### src/rtl/cntr_cmd_pkg.sv
// Shared opcode/state encodings and default width for the counter command controller.
package cntr_cmd_pkg;

  localparam int unsigned CNTR_N_DEF = 8;
  localparam int unsigned CMD_OP_W   = 3;

  typedef enum logic [CMD_OP_W-1:0] {
    OP_NOP    = 3'd0,
    OP_PRESET = 3'd1,
    OP_RUN_UP = 3'd2,
    OP_RUN_DN = 3'd3,
    OP_PAUSE  = 3'd4,
    OP_RESUME = 3'd5,
    OP_ABORT  = 3'd6,
    OP_RSVD   = 3'd7
  } cmd_op_e;

  typedef enum logic [2:0] {
    ST_IDLE   = 3'd0,
    ST_LOAD   = 3'd1,
    ST_RUN_UP = 3'd2,
    ST_RUN_DN = 3'd3,
    ST_PAUSED = 3'd4
  } state_e;

  // Opcodes that only make sense from IDLE (plus the reserved code) are errors once a run is active.
  function automatic logic op_bad_when_active(cmd_op_e op);
    return (op == OP_PRESET) || (op == OP_RUN_UP) || (op == OP_RUN_DN) || (op == OP_RSVD);
  endfunction

  function automatic logic op_bad_when_idle(cmd_op_e op);
    return (op == OP_PAUSE) || (op == OP_RESUME) || (op == OP_RSVD);
  endfunction

endpackage

### src/rtl/cntr_irq_latch.sv
// Sticky completion interrupt; set wins over clear. Built only with CNTR_CMD_IRQ_EN.
`ifdef CNTR_CMD_IRQ_EN
module cntr_irq_latch (
  input  logic clk,
  input  logic rst_n,
  input  logic set,
  input  logic clr,
  output logic irq
);

  always_ff @(posedge clk or negedge rst_n) begin
    if (!rst_n) begin
      irq <= 1'b0;
    end else if (set) begin
      irq <= 1'b1;
    end else if (clr) begin
      irq <= 1'b0;
    end
  end

endmodule
`endif

### src/rtl/cntr_cmd_ctrl.sv
// Command front-end for multifunction_counter: preset load, run up/down, pause/resume, abort.
// Optional sticky completion interrupt (irq/irq_clr) when CNTR_CMD_IRQ_EN is defined.
module cntr_cmd_ctrl
  import cntr_cmd_pkg::*;
#(
  parameter int unsigned N = CNTR_N_DEF
) (
  input  logic                clk,
  input  logic                rst_n,
  input  logic                cmd_valid,
  output logic                cmd_ready,
  input  logic [CMD_OP_W-1:0] cmd_op,
  input  logic [N-1:0]        cmd_data,
  input  logic                ctr_expired,
  output logic                enable_cnt_up,
  output logic                enable_cnt_dn,
  output logic                new_cntr_preset,
  output logic [N-1:0]        new_cntr_preset_value,
  output logic                pause_counting,
  output logic                busy,
  output logic                done,
  output logic                cmd_err
`ifdef CNTR_CMD_IRQ_EN
  ,
  output logic                irq,
  input  logic                irq_clr
`endif
);

  state_e  state;
  cmd_op_e op;
  logic    accept;
  logic    running;
  logic    active;
  logic    finish;
  logic    bad_cmd;

  assign op      = cmd_op_e'(cmd_op);
  assign accept  = cmd_valid & cmd_ready;
  assign running = (state == ST_RUN_UP) || (state == ST_RUN_DN);
  assign active  = running || (state == ST_PAUSED);

  // Expiry beats a same-cycle PAUSE/ABORT; either way the run ends with one done pulse.
  assign finish  = (running & ctr_expired) | (active & accept & (op == OP_ABORT));
  assign bad_cmd = accept & ((state == ST_IDLE) ? op_bad_when_idle(op)
                                                : (active & op_bad_when_active(op)));

  always_ff @(posedge clk or negedge rst_n) begin
    if (!rst_n) begin
      state                 <= ST_IDLE;
      cmd_ready             <= 1'b0;
      enable_cnt_up         <= 1'b0;
      enable_cnt_dn         <= 1'b0;
      new_cntr_preset       <= 1'b0;
      new_cntr_preset_value <= '0;
      pause_counting        <= 1'b0;
      busy                  <= 1'b0;
      done                  <= 1'b0;
      cmd_err               <= 1'b0;
    end else begin
      cmd_ready       <= 1'b1;
      new_cntr_preset <= 1'b0;
      done            <= finish;
      cmd_err         <= bad_cmd;
      if (finish) begin
        state          <= ST_IDLE;
        enable_cnt_up  <= 1'b0;
        enable_cnt_dn  <= 1'b0;
        pause_counting <= 1'b0;
        busy           <= 1'b0;
      end else begin
        case (state)
          ST_IDLE: begin
            if (accept) begin
              case (op)
                OP_PRESET: begin
                  new_cntr_preset_value <= cmd_data;
                  new_cntr_preset       <= 1'b1;
                  cmd_ready             <= 1'b0;
                  busy                  <= 1'b1;
                  state                 <= ST_LOAD;
                end
                OP_RUN_UP: begin
                  enable_cnt_up <= 1'b1;
                  busy          <= 1'b1;
                  state         <= ST_RUN_UP;
                end
                OP_RUN_DN: begin
                  enable_cnt_dn <= 1'b1;
                  busy          <= 1'b1;
                  state         <= ST_RUN_DN;
                end
                default: ;
              endcase
            end
          end
          ST_LOAD: begin
            busy  <= 1'b0;
            state <= ST_IDLE;
          end
          ST_RUN_UP, ST_RUN_DN: begin
            if (accept && (op == OP_PAUSE)) begin
              pause_counting <= 1'b1;
              state          <= ST_PAUSED;
            end
          end
          ST_PAUSED: begin
            // Direction to resume is remembered by whichever enable is still held.
            if (accept && (op == OP_RESUME)) begin
              pause_counting <= 1'b0;
              state          <= enable_cnt_up ? ST_RUN_UP : ST_RUN_DN;
            end
          end
          default: begin
            state          <= ST_IDLE;
            enable_cnt_up  <= 1'b0;
            enable_cnt_dn  <= 1'b0;
            pause_counting <= 1'b0;
            busy           <= 1'b0;
          end
        endcase
      end
    end
  end

`ifdef CNTR_CMD_IRQ_EN
  cntr_irq_latch u_irq_latch (
    .clk   (clk),
    .rst_n (rst_n),
    .set   (done),
    .clr   (irq_clr),
    .irq   (irq)
  );
`endif

endmodule

### config.mk
export PLATFORM = ihp-sg13g2
export DESIGN_NAME = cntr_cmd_ctrl
export DESIGN_NICKNAME = d
export VERILOG_FILES = /design/src/rtl/cntr_cmd_pkg.sv /design/src/rtl/cntr_irq_latch.sv /design/src/rtl/cntr_cmd_ctrl.sv
export SDC_FILE = /design/constraint.sdc
export NUM_CORES = 1
export LEC_CHECK = 0
export BUFFER_PORTS_ARGS = -buffer_cell sg13g2_buf_2
export CAP_MARGIN = 20
export CORE_UTILIZATION = 34
export CTS_BUF_LIST = sg13g2_buf_4 sg13g2_buf_8 sg13g2_buf_16
export CTS_CLUSTER_DIAMETER = 200
export DETAILED_ROUTE_END_ITERATION = 7
export SYNTH_ARGS = -nofsm -noshare
export SYNTH_HDL_FRONTEND = slang
export SYNTH_SLANG_ARGS = --single-unit
### constraint.sdc
create_clock -name clk -period 1.4 [get_ports clk]
set_clock_uncertainty 0.15 [all_clocks]
set_input_delay 0.42 -clock clk [delete_from_list [all_inputs] [get_ports clk]]
set_output_delay 0.42 -clock clk [all_outputs]
set_load 0.02 [all_outputs]
Word-level counts from Yosys, hierarchy flattened --
Index checks and enable logic that the tools add are counted.
Storage, ports and cells: register bits 19, latch bits 0, RAM bits 0, ROM bits 0, bits of input ports 15, output and inout port bits 16, word-level logic and storage cells 92, memories 0
Operators by class: $add $sub $neg 0, multiply operators 0, divide/modulo/power cells 0, $lt $le $gt $ge 0, equality and inequality tests 21, shift operators 0, muxes and demuxes 32, bitwise operators 8, reductions and logical operators 21
Operators with widths (count):
- 1-bit two-way mux | 22
- 3-bit case mux with 3 select lines | 2
- 3-bit == test, second input constant | 5
- 3-bit by 2-bit == test with 1-bit output, second input constant | 4
- 3-bit two-way mux | 4
- 3-bit AND reduction | 4
- 3-bit by 2-bit inequality test with 1-bit output, second input constant | 3
- 3-bit inequality test, second input constant | 3
- 4-bit AND reduction | 2
- 1-bit logical OR | 7
- 1-bit AND | 6
- 3-bit by 1-bit == test with 1-bit output, second input constant | 2
- 2-bit by 1-bit inequality test with 1-bit output, second input constant | 3
- 1-bit case mux with 2 select lines | 3
- 3-bit OR reduction | 2
- 5-bit by 2-bit inequality test with 1-bit output, second input constant | 1
- 2-bit OR reduction | 2
- 4-bit OR reduction | 1
- 3-bit logical NOT | 1
- 1-bit case mux with 3 select lines | 1
- 1-bit logical AND | 2
- 1-bit NOT | 1
- 1-bit OR | 1

Logic depth before layout (Yosys ltp) --
Gate-level depths: netlist of the first run.
word-level depth 8, depth in mapped cells 6, depth with buffers taken out 5

Worst setup path after synthesis of the first run --
OpenSTA, ideal clock, no wires.
path kind input port to flip-flop, start point input port cmd_op[1], end point register state[0], setup time 0.122 ns, arrival 0.943 ns, required time 1.128 ns, path slack 0.185 ns, stages 5, buffers on the path 1, cells stage by stage buf_2 > o21ai_1 > a21oi_1 > a22oi_1 > mux2_1
On the way: cells in the longest elaborated chain, start to end 5, elaborated cells on any way between the ends 19, classes of those cells 10 x eq/ne; 4 x mux; 2 x bitwise; 3 x reduce/logical
RTL lines:
- start, declared | line cntr_cmd_ctrl.sv:12 | input logic [CMD_OP_W-1:0] cmd_op,
- 3-bit by 2-bit == test with 1-bit output (tied with other cells) | line cntr_cmd_ctrl.sv:75 | case (op)
- 3-bit case mux with 3 select lines or 1-bit AND (tied branches) | line cntr_cmd_ctrl.sv:75, cntr_cmd_ctrl.sv:44
- 3-bit two-way mux or 1-bit OR (tied branches) | line cntr_cmd_ctrl.sv:74, cntr_cmd_ctrl.sv:44
- 3-bit case mux with 3 select lines (tied with other cells) | line cntr_cmd_ctrl.sv:72 | case (state)
- 3-bit two-way mux or 4-bit AND reduction (tied branches)
- end signal, assigned | line cntr_cmd_ctrl.sv:111 | state <= enable_cnt_up ? ST_RUN_UP : ST_RUN_DN;
- end, declared | line cntr_cmd_ctrl.sv:30 | state_e state;
Parallel ways exist; a longest one is shown, timed or not. The select of a mux whose other input is x is not followed. A chain may end at the register's enable or synchronous reset.

Worst setup path in the final report of the first run --
start point input port cmd_op[2], end point register state[0]
The elaborated chain is that of the path after synthesis.

==> results.md, run 1 <==
- DPL Wire Length: 2720 um
- Vias per Instance: 5.91
- Clk Latency, worst-skew pair: 0.19 ns
- Area occupied by multi-input gates: 719 um^2
- Ports: 31
- Final period utilization: 86.2%
- 1st-iter DRT viols: 67
- Die area: 0.0115 mm^2
- Post-Syn Area: 0.00177 mm^2
- Synth area leader: dfrbpq_1
- Slew margin rel.: 92.4%
- Nets: 156
- Clock Sink Count: 19
- CP startpoint kind: primary input
- DR DRC count: 0
- Initial antenna violation count: 0
- Max Cap Viol: 0
- Post-Syn Area per Cell: 18.0 um^2
- Reg-to-Reg End: state[0]
- Root Buffer: buf_4
- Worst flop-to-flop path startpoint: state[1]
- # Post-CTS Setup Buffers: 0
- CTS tree: done
- First-pass GRT wire length: 5410 um
- CP max FO: 6
- Hold buffers post-CTS: 0
- Wire per inst: 23.8 um
- Most common flop cell mapped by yosys: dfrbpq_1
- R2R setup slack: 0.23 ns
- Gpl congestion: 0.472
- Core Box Area: 0.00487 mm^2
- Clock-pin slew on the worst setup and hold paths: 0.04 ns
- Yosys top cell area share: 52.7%
- Critical path class: primary input to register
- RSZ-0062 raised after global routing: no
- Starting density of the core: 36.3%
- Worst setup path endpoint: state[0]
- CP Cell Sequence: buf_2, nand3_1, nor2b_2, o21ai_1, and3_1, mux2_1
- Pins Over Slew Limit: 0
- Pwr per Cell Area: 778 mW/mm^2
- Fmax: 828 MHz
- Fin Setup TNS: 0 ns
- Measured slew at the worst slew-check pin: 0.190 ns
- CP max-delay cell: nand3_1
- Num CTS Buffers: 5
- Final-report hold violation count: 0
- Crit. End Element: register
- Die Wd: 107 um
- Vias in the first global route: 867
- Total Routing Usage GR: 4.53%
- Syn_nets: 113
- Critical Path RT: 1.32 ns
- Worst vdd ir: 0.00732 V
- Antenna fix cells: 0
- Area Overhead vs Synth: 20.5%
- Lkg Pwr: 0.183 uW
- YS warnings: 1
- CTS resizes: 0
- Setup violators final: 0
- Share of post-route cells with drive strength above 1: 34.3%
- Cell count of the worst reg-to-reg path: 5
- Critical Path Start: cmd_op[2]
- Buffers on Ports: 30
- Minimum clock period: 1.21 ns
- CTS H-Tree Depth: 2
- Drt first pass iters: 4
- Worst stage delay on the critical path: 0.20 ns
- Min-Delay Path Class: register to register
- Routed wire length: 3330 um
- Final core occ: 43.7%
- Max-fanout violation count: 0
- Syn Inst Count: 98
- Seq. cell area: 931 um^2
- #FFs+latches synth: 19
- Vias: 827
- Die height: 107 um
- Share of synthesized area occupied by flip-flops and latches: 52.7%
- Placement Rows: 18
- Overflow after GRT: 0
- CP arrival: 1.13 ns
- Post-synth cell types: 25
- Most area-consuming cells after synthesis: dfrbpq_1, mux2_1, o21ai_1, a21oi_1, nor2_1
- Post-route ant nets: 0
- Tapcells: 0
- Status: finished, final reports clean
- Largest net degree at the start of global routing: 9
- # fillers: 304
- Clock tree buffer depth: 2
## how the worst min path moves through the flow
stage               cells after the start            from        endpoint
global placement                        2  pause_counting  pause_counting
global route                            2            busy            busy
CTS                                     2  pause_counting  pause_counting
detailed placement                      2            busy            busy
finish                                  2  pause_counting  pause_counting
floorplan                               2        state[1]         cmd_err
## kinds of logic after synthesis
kind of cell           share of synthesized area [%]
buffers and inverters                           6.58
muxes                                           9.25
and+or+nand+nor                                 19.0
AOI/OAI and AO/OA                               12.4
DFF                                             52.7
## worst max-delay path, delay by kind of cell
kind	cells	cell delay, ns
AND/OR/NAND/NOR	3	0.42
multiplexers	1	0.10
buffers and inverters	1	0.09
AO/OA/AOI/OAI	1	0.09
## synth_stat cells, types with 2 or more instances
library cell,instances
nor2b_1,4
a21oi_1,9
nand4_1,4
nand2_1,3
mux2_1,9
o21ai_1,10
nor2_2,3
inv_1,7
dfrbpq_1,19
nor2_1,8
buf_8,2
and2_1,3
a22oi_1,3
nor2b_2,3
## cells in the final DEF (no fill, tap or decap), types with 3 or more instances in the layout
cell type and instances:
a21oi_1 9, a22oi_1 3, and2_1 3, buf_1 8
buf_2 31, buf_4 6, dfrbpq_1 19, inv_1 8
mux2_1 9, nand2_1 3, nand4_1 4, nor2_1 8
nor2_2 3, nor2b_1 4, nor2b_2 3, o21ai_1 10
## flip-flops by register name, summed over array words and instances, names as in the netlist
| register | count |
|---|---|
| enable_cnt_dn | 1 |
| new_cntr_preset_value | 8 |
| done | 1 |
| enable_cnt_up | 1 |
| cmd_ready | 1 |
| new_cntr_preset | 1 |
| pause_counting | 1 |
| cmd_err | 1 |
| state | 3 |
| busy | 1 |
## metrics by stage
step | instance area, um^2 | cells | total power [uW] | hold slack (ns) | worst slack, ns
after floorplan | 1770 | 98 | 1230 | 0.167 | 0.185
after global placement | 2050 | 134 | 1410 | 0.127 | 0.0332
after detailed placement | 2050 | 134 | 1410 | 0.131 | 0.00895
after CTS | 2130 | 140 | 1670 | 0.145 | 0.210
after global routing | 2130 | 140 | 1730 | 0.166 | 0.135
final | 2130 | 140 | 1650 | 0.140 | 0.193
## power breakdown
part | internal (uW) | total [uW] | switching [uW]
sequential | 944 | 998 | 54.3
clock | 133 | 256 | 122
combinational | 182 | 400 | 218
## routing by layer
| layer | wire length [um] | global-route usage, % |
|---|---|---|
| Metal5 | 0 | 0 |
| Metal4 | 122 | 0.0428 |
| Metal3 | 1350 | 6.81 |
| Metal2 | 1860 | 11.9 |
## cell type report
cell class	count	share of cell area, %
repair buffers	40	16.6
inverters	8	2.13
multi-input cells	67	33.8
flip-flops and latches	19	43.8
clock buffers	5	3.41
clock inverters	1	0.256
No activity file was read; power rests on OpenSTA's default activity.
==> inputs of run 2 (changes only) <==
--- a/config.mk
+++ b/config.mk
@@ -7,10 +7,12 @@
 export LEC_CHECK = 0
 export BUFFER_PORTS_ARGS = -buffer_cell sg13g2_buf_2
 export CAP_MARGIN = 20
-export CORE_UTILIZATION = 34
+export CORE_AREA = 18 18 81 84
 export CTS_BUF_LIST = sg13g2_buf_4 sg13g2_buf_8 sg13g2_buf_16
 export CTS_CLUSTER_DIAMETER = 200
 export DETAILED_ROUTE_END_ITERATION = 7
+export DIE_AREA = 0 0 99 102
+export PLACE_DENSITY = 0.71
 export SYNTH_ARGS = -nofsm -noshare
 export SYNTH_HDL_FRONTEND = slang
 export SYNTH_SLANG_ARGS = --single-unit
==> run 2 against run 1 <==
Register-to-register slack worse by 0.03 ns. Setup slack hardly changed. Cell count is 0.71% higher. Die area is 12% lower. Critical endpoint is now new_cntr_preset_value[6]. Largest power group unchanged.
==> results.md, run 2 (synthesis results as in run 1) <==
- Status: finished, final reports clean (unchanged)
- Top reg by flops: new_cntr_preset_value (unchanged)
- Wire length on Metal4: 40 um (was 122 um)
- CP bufs+invs: 2 (was 1)
- Top delay family on crit path: buffers and inverters (was simple AND/OR/NAND/NOR gates)
- Critical Path Start: cmd_op[2] (unchanged)
- First-pass GRT wire length: 5650 um (was 5410 um)
- Critical Path RT: 1.32 ns (about the same)
- Min-Delay Path Class: register to register (unchanged)
- Die height: 102 um (was 107 um)
- Max reg flops: 8 (unchanged)
- Drt first pass iters: 4 (unchanged)
- Cell count of the worst reg-to-reg path: 4 (was 5)
- R2R setup slack: 0.20 ns (was 0.23 ns)
- Pwr per Cell Area: 775 mW/mm^2 (was 778 mW/mm^2)
- Core Box Area: 0.00401 mm^2 (was 0.00487 mm^2)
- Vias in the first global route: 858 (was 867)
- Final core occ: 53.1% (was 43.7%)
- Fmax: 828 MHz (about the same)
- Die Wd: 99 um (was 107 um)
- Max-fanout violation count: 0 (unchanged)
- RSZ-0062 raised after global routing: no (unchanged)
- Final period utilization: 86.3% (was 86.2%)
- Setup violators final: 0 (unchanged)
- Clock tree buffer depth: 2 (unchanged)
- Largest net degree at the start of global routing: 9 (unchanged)
- Metal3 WL post-DR: 1310 um (was 1350 um)
- Die area: 0.0101 mm^2 (was 0.0115 mm^2)
- CP startpoint kind: primary input (unchanged)
- Root Buffer: buf_4 (unchanged)
- Max Cap Viol: 0 (unchanged)
- Starting density of the core: 44.0% (was 36.3%)
- Final-report hold violation count: 0 (unchanged)
- Ports: 31 (unchanged)
- CTS H-Tree Depth: 2 (unchanged)
- Routed Metal2 length: 2140 um (was 1860 um)
- Most common cell after layout, fill and taps aside: buf_2 (unchanged)
- Post-route ant nets: 0 (unchanged)
- Clock-pin slew on the worst setup and hold paths: 0.04 ns (about the same)
- Minimum clock period: 1.21 ns (about the same)
- Worst setup path endpoint: new_cntr_preset_value[6] (was state[0])
- Buffers on Ports: 30 (unchanged)
- Crit. End Element: register (unchanged)
- Area Overhead vs Synth: 20.6% (was 20.5%)
- Overflow after GRT: 0 (unchanged)
- Worst stage delay on the critical path: 0.18 ns (was 0.20 ns)
- # Post-CTS Setup Buffers: 0 (unchanged)
- Cell mode on critical path: buf_2
- Pins Over Slew Limit: 0 (unchanged)
- Wire per inst: 24.7 um (was 23.8 um)
- Top Metal Used: Metal4 (unchanged)
- CP max FO: 8 (was 6)
- CTS resizes: 0 (unchanged)
- Critical path class: primary input to register (unchanged)
- Initial antenna violation count: 0 (unchanged)
- Hold buffers post-CTS: 0 (unchanged)
- DPL Wire Length: 2800 um (was 2720 um)
- DR DRC count: 0 (unchanged)
- Slew margin rel.: 92.0% (was 92.4%)
- 1st-iter DRT viols: 51 (was 67)
- Largest regs: new_cntr_preset_value x8, state x3 (unchanged)
- Measured slew at the worst slew-check pin: 0.201 ns (was 0.190 ns)
- CP arrival: 1.12 ns (was 1.13 ns)
- Clock Sink Count: 19 (unchanged)
- Total Routing Usage GR: 5.30% (was 4.53%)
- CTS tree: done (unchanged)
- Nets: 157 (was 156)
- CP Depth: 5 (was 6)
- CP max-delay cell: buf_2 (was nand3_1)
- Share of post-route cells with drive strength above 1: 34.0% (was 34.3%)
- Fin Setup TNS: 0 ns (unchanged)
- Worst flop-to-flop path startpoint: state[1] (unchanged)
- CP Cell Sequence: buf_2, nor2_2, nand4_1, buf_2, mux2_1 (was buf_2, nand3_1, nor2b_2, o21ai_1, and3_1, mux2_1)
- Routed wire length: 3480 um (was 3330 um)
- Vias per Instance: 5.99 (was 5.91)
- Tapcells: 0 (unchanged)
- Clk Latency, worst-skew pair: 0.19 ns (about the same)
- Placement Rows: 17 (was 18)
- Num CTS Buffers: 5 (unchanged)
- Vias: 845 (was 827)
- Worst vdd ir: 0.00232 V (was 0.00732 V)
- Antenna fix cells: 0 (unchanged)
- Reg-to-Reg End: new_cntr_preset_value[6] (was state[0])
- Lkg Pwr: 0.125 uW (was 0.183 uW)
- Most frequent cells in the layout: buf_2, dfrbpq_1, o21ai_1 (unchanged)
- Gpl congestion: 0.455 (was 0.472)
[run 2: cell types whose count changed in the layout (fill, tap and decap cells not counted)]
cell,delta
buf_2,+1
buf_4,-1
buf_1,+1
[run 2: per-stage QoR]
| step | cells | total power (uW) | worst slack (ns) | area, um^2 | hold slack, ns |
|---|---|---|---|---|---|
| after floorplan | 98 | 1230 | 0.185 | 1770 | 0.167 |
| after global placement | 135 | 1400 | 0.0445 | 2050 | 0.129 |
| after detailed placement | 135 | 1410 | 0.0151 | 2050 | 0.130 |
| after CTS | 141 | 1670 | 0.196 | 2130 | 0.142 |
| after global routing | 141 | 1730 | 0.109 | 2130 | 0.156 |
| final | 141 | 1650 | 0.192 | 2130 | 0.138 |
[run 2: how the worst min path moves through the flow]
stage / slack (ns) / depth (start not counted) / start / to
detailed placement: 0.13 / 2 / pause_counting / pause_counting
finish: 0.14 / 2 / pause_counting / pause_counting
global placement: 0.13 / 2 / pause_counting / pause_counting
global route: 0.16 / 2 / busy / busy
CTS: 0.14 / 2 / pause_counting / pause_counting
floorplan: 0.17 / 2 / state[1] / cmd_err
[run 2: area by class of cell]
cell class	count	area [um^2]
Clock buffer	5	72.6
Clock inverter	1	5.44
Fill cell	247	1880
Inverter	8	45.4
Multi-Input combinational cell	67	719
Sequential cell	19	931
Timing Repair Buffer	41	356
[run 2: layer usage]
metal	up-vias	GRT usage [%]
Metal5	-	0
Metal4	0	0
Metal1	439	-
Metal2	393	15.1
Metal3	13	6.91
[run 2: worst reg2reg max path, stage by stage, from the launching register on]
cell      delay, ns
dfrbpq_1       0.21
nor2_2         0.19
nand4_1        0.19
buf_2          0.18
mux2_1         0.15
[run 2: power by group]
part	switching [uW]	total, uW	internal [uW]
registers	54.7	999	944
logic	217	399	182
clock network	118	252	133
==> inputs of run 3 (changes only) <==
--- a/config.mk
+++ b/config.mk
@@ -12,7 +12,7 @@
 export CTS_CLUSTER_DIAMETER = 200
 export DETAILED_ROUTE_END_ITERATION = 7
 export DIE_AREA = 0 0 99 102
-export PLACE_DENSITY = 0.71
+export PLACE_DENSITY = 0.74
 export SYNTH_ARGS = -nofsm -noshare
 export SYNTH_HDL_FRONTEND = slang
 export SYNTH_SLANG_ARGS = --single-unit
==> constraint.sdc (replaced) <==
create_clock -name clk -period 1.08 [get_ports clk]
set_clock_uncertainty 0.15 [all_clocks]
set_input_delay 0.324 -clock clk [delete_from_list [all_inputs] [get_ports clk]]
set_output_delay 0.324 -clock clk [all_outputs]
set_load 0.02 [all_outputs]
==> run 3 against run 2 <==
The run now ends with setup timing unresolved. Critical path type is now register to register. Sequential share of layout area shrank 5.7 points. First-iteration DRC count is 53% higher. Cell count up 24%. Cell area up 16%. Setup slack worse by 0.23 ns. Combinational power up 55%. Hold slack better by 0.0070 ns.
==> results.md, run 3 (synthesis results as in run 1) <==
- Status: finished, violations left (was finished, final reports clean)
- Failing checks: setup timing
- Min-Delay Path Class: register to register (unchanged)
- Top reg by flops: new_cntr_preset_value (unchanged)
- Share of post-route cells with drive strength above 1: 38.3% (was 34.0%)
- Die Wd: 99 um (unchanged)
- Hold depth: 2 (unchanged)
- DR DRC count: 0 (unchanged)
- CTS H-Tree Depth: 2 (unchanged)
- Critical path class: register to register (was primary input to register)
- Largest regs: new_cntr_preset_value x8, state x3 (unchanged)
- Worst hold start: pause_counting (unchanged)
- Nets: 191 (was 157)
- Area occupied by multi-input gates: 757 um^2 (was 719 um^2)
- DP Area: 0.00227 mm^2 (was 0.00205 mm^2)
- Root Buffer: buf_4 (unchanged)
- Seq. cell area: 936 um^2 (was 931 um^2)
- Die height: 102 um (unchanged)
- # fillers: 220 (was 247)
- 1st-iter DRT viols: 78 (was 51)
- Pwr per Cell Area: 908 mW/mm^2 (was 775 mW/mm^2)
- Layer with the highest usage: Metal2 (unchanged)
- Hold buffers post-CTS: 0 (unchanged)
- CP startpoint kind: register (was primary input)
- Metal2 Use GR: 15.3% (was 15.1%)
- Tapcells: 0 (unchanged)
- Minimum clock period: 1.12 ns
- Antenna fix cells: 0 (unchanged)
- Clk Latency, worst-skew pair: 0.18 ns (was 0.19 ns)
- Critical Path RT: 0.99 ns (was 1.32 ns)
- Setup WS post-layout: -0.0406 ns (was 0.192 ns)
- R2R setup slack: -0.04 ns (was 0.20 ns)
- Num CTS Buffers: 5 (unchanged)
- Final-report hold violation count: 0 (unchanged)
- Slew margin rel.: 94.0% (was 92.0%)
- CTS tree: done (unchanged)
- Initial antenna violation count: 0 (unchanged)
- Hold Slack: 0.145 ns (was 0.138 ns)
- Worst flop-to-flop path startpoint: state[1] (unchanged)
- Overflow after GRT: 0 (unchanged)
- Vias in the first global route: 972 (was 858)
- Most frequent cells in the layout: buf_2, buf_1, dfrbpq_1 (was buf_2, dfrbpq_1, o21ai_1)
- Setup violators final: 4 (was 0)
- Routed wire length: 3820 um (was 3480 um)
- Lkg Pwr: 0.112 uW (was 0.125 uW)
- Placement Rows: 17 (unchanged)
- Cell mode on critical path: nor2b_2 (was buf_2)
- Wire per inst: 21.8 um (was 24.7 um)
- Ports: 31 (unchanged)
- Grt Metal3 use: 7.54% (was 6.91%)
- Clock Sink Count: 19 (unchanged)
- Worst stage delay on the critical path: 0.22 ns (was 0.18 ns)
- CP max FO: 4 (was 8)
- Area Overhead vs Synth: 39.3% (was 20.6%)
- Vias: 955 (was 845)
- Measured slew at the worst slew-check pin: 0.151 ns (was 0.201 ns)
- CP arrival: 1.03 ns (was 1.12 ns)
- Largest net degree at the start of global routing: 9 (unchanged)
- Buffers on Ports: 30 (unchanged)
- End point of the worst hold path: pause_counting (unchanged)
- Die area: 0.0101 mm^2 (unchanged)
- Vias per Instance: 5.46 (was 5.99)
- Fmax: 892 MHz
- Core Box Area: 0.00401 mm^2 (unchanged)
- Most common cell after layout, fill and taps aside: buf_2 (unchanged)
- Starting density of the core: 44.0% (unchanged)
- Max Cap Viol: 0 (unchanged)
- Final period utilization: 104%
- Reg-to-Reg End: state[0] (was new_cntr_preset_value[6])
- Crit. End Element: register (unchanged)
- Max reg flops: 8 (unchanged)
- Metal4 Use GR: 0% (unchanged)
- Worst vdd ir: 0.00944 V (was 0.00232 V)
- Clock-pin slew on the worst setup and hold paths: 0.04 ns (about the same)
- RSZ-0062 raised after global routing: yes (was no)
- Post-route ant nets: 0 (unchanged)
- Max-fanout violation count: 0 (unchanged)
- Total Routing Usage GR: 5.52% (was 5.30%)
- Drt first pass iters: 4 (unchanged)
- Cell count of the worst reg-to-reg path: 5 (was 4)
- Gpl congestion: 0.455 (about the same)
- Pins Over Slew Limit: 0 (unchanged)
- CP Cell Sequence: nor2b_2, nor2b_2, o21ai_1, a22oi_1, mux2_1 (was buf_2, nor2_2, nand4_1, buf_2, mux2_1)
- DPL Wire Length: 3040 um (was 2800 um)
- Finished Cell Area: 0.00246 mm^2 (was 0.00213 mm^2)
- CP max-delay cell: dfrbpq_2 (was buf_2)
- Clock tree buffer depth: 2 (unchanged)
- First-pass GRT wire length: 6170 um (was 5650 um)
==> run 3: changes by cell type in the layout (fill, tap and decap cells not counted), moves of 2 or more <==
cell and delta:
buf_1 +26, buf_2 +5, a21oi_1 -5, a21oi_2 +5, nor2_1 -2, dfrbpq_1 -3
dfrbpq_2 +3, buf_4 +2, nor2_2 +2
==> run 3: timing repair <==
action | in CTS | in global routing
pin swaps | 1 | 6
setup buffers | 2 | 5
endpoints found under the hold margin | 0 | 0
resized for setup | 3 | 12
endpoints found under the setup margin | 14 | 15
==> run 3: how the worst max path moves through the flow <==
stage,start,endpoint,slack (ns),depth (start not counted)
floorplan,cmd_op[2],state[0],-0.02,5
global placement,cmd_op[1],state[0],-0.12,6
detailed placement,cmd_op[0],enable_cnt_dn,-0.14,7
CTS,state[1],state[0],-0.01,5
global route,state[1],state[0],-0.10,5
finish,state[1],state[0],-0.04,5
==> run 3: cell type report <==
class	count	area share (%)
Timing Repair Buffer	75	26.1
Inverter	8	1.85
Sequential cell	19	38.1
Clock inverter	1	0.221
Multi-Input combinational cell	67	30.8
Clock buffer	5	2.95
==> run 3: per-stage QoR <==
stage          setup WS (ns)  utilization, %  total power, uW  std cells  TNS, ns
6_report             -0.0406            61.3             2230        175  -0.0584
5_1_grt               -0.101            61.3             2340        175   -0.698
4_1_cts              -0.0126            59.1             2200        170  -0.0142
3_5_place_dp          -0.137            56.6             1870        162    -1.94
3_3_place_gp          -0.123            56.6             1850        162    -1.56
2_1_floorplan        -0.0221               -             1600         98  -0.0221
==> run 3: critical path, delay by kind of cell (launching register included) <==
| kind | cells | cell delay, ns |
|---|---|---|
| AND/OR/NAND/NOR | 2 | 0.28 |
| flip-flops | 1 | 0.22 |
| AO/OA/AOI/OAI | 2 | 0.18 |
| multiplexers | 1 | 0.18 |
==> run 3: routing by layer <==
layer   wire, um  share of wire [%]
Metal2      2310                 61
Metal3      1420                 37
Metal4        88                2.3
Metal5         0                  0
==> run 3: power breakdown <==
part / internal (uW) / switching, uW / total [uW]
sequential: 1220 / 69.9 / 1290
combinational: 300 / 317 / 617
clock: 173 / 148 / 321
total: 1700 / 535 / 2230
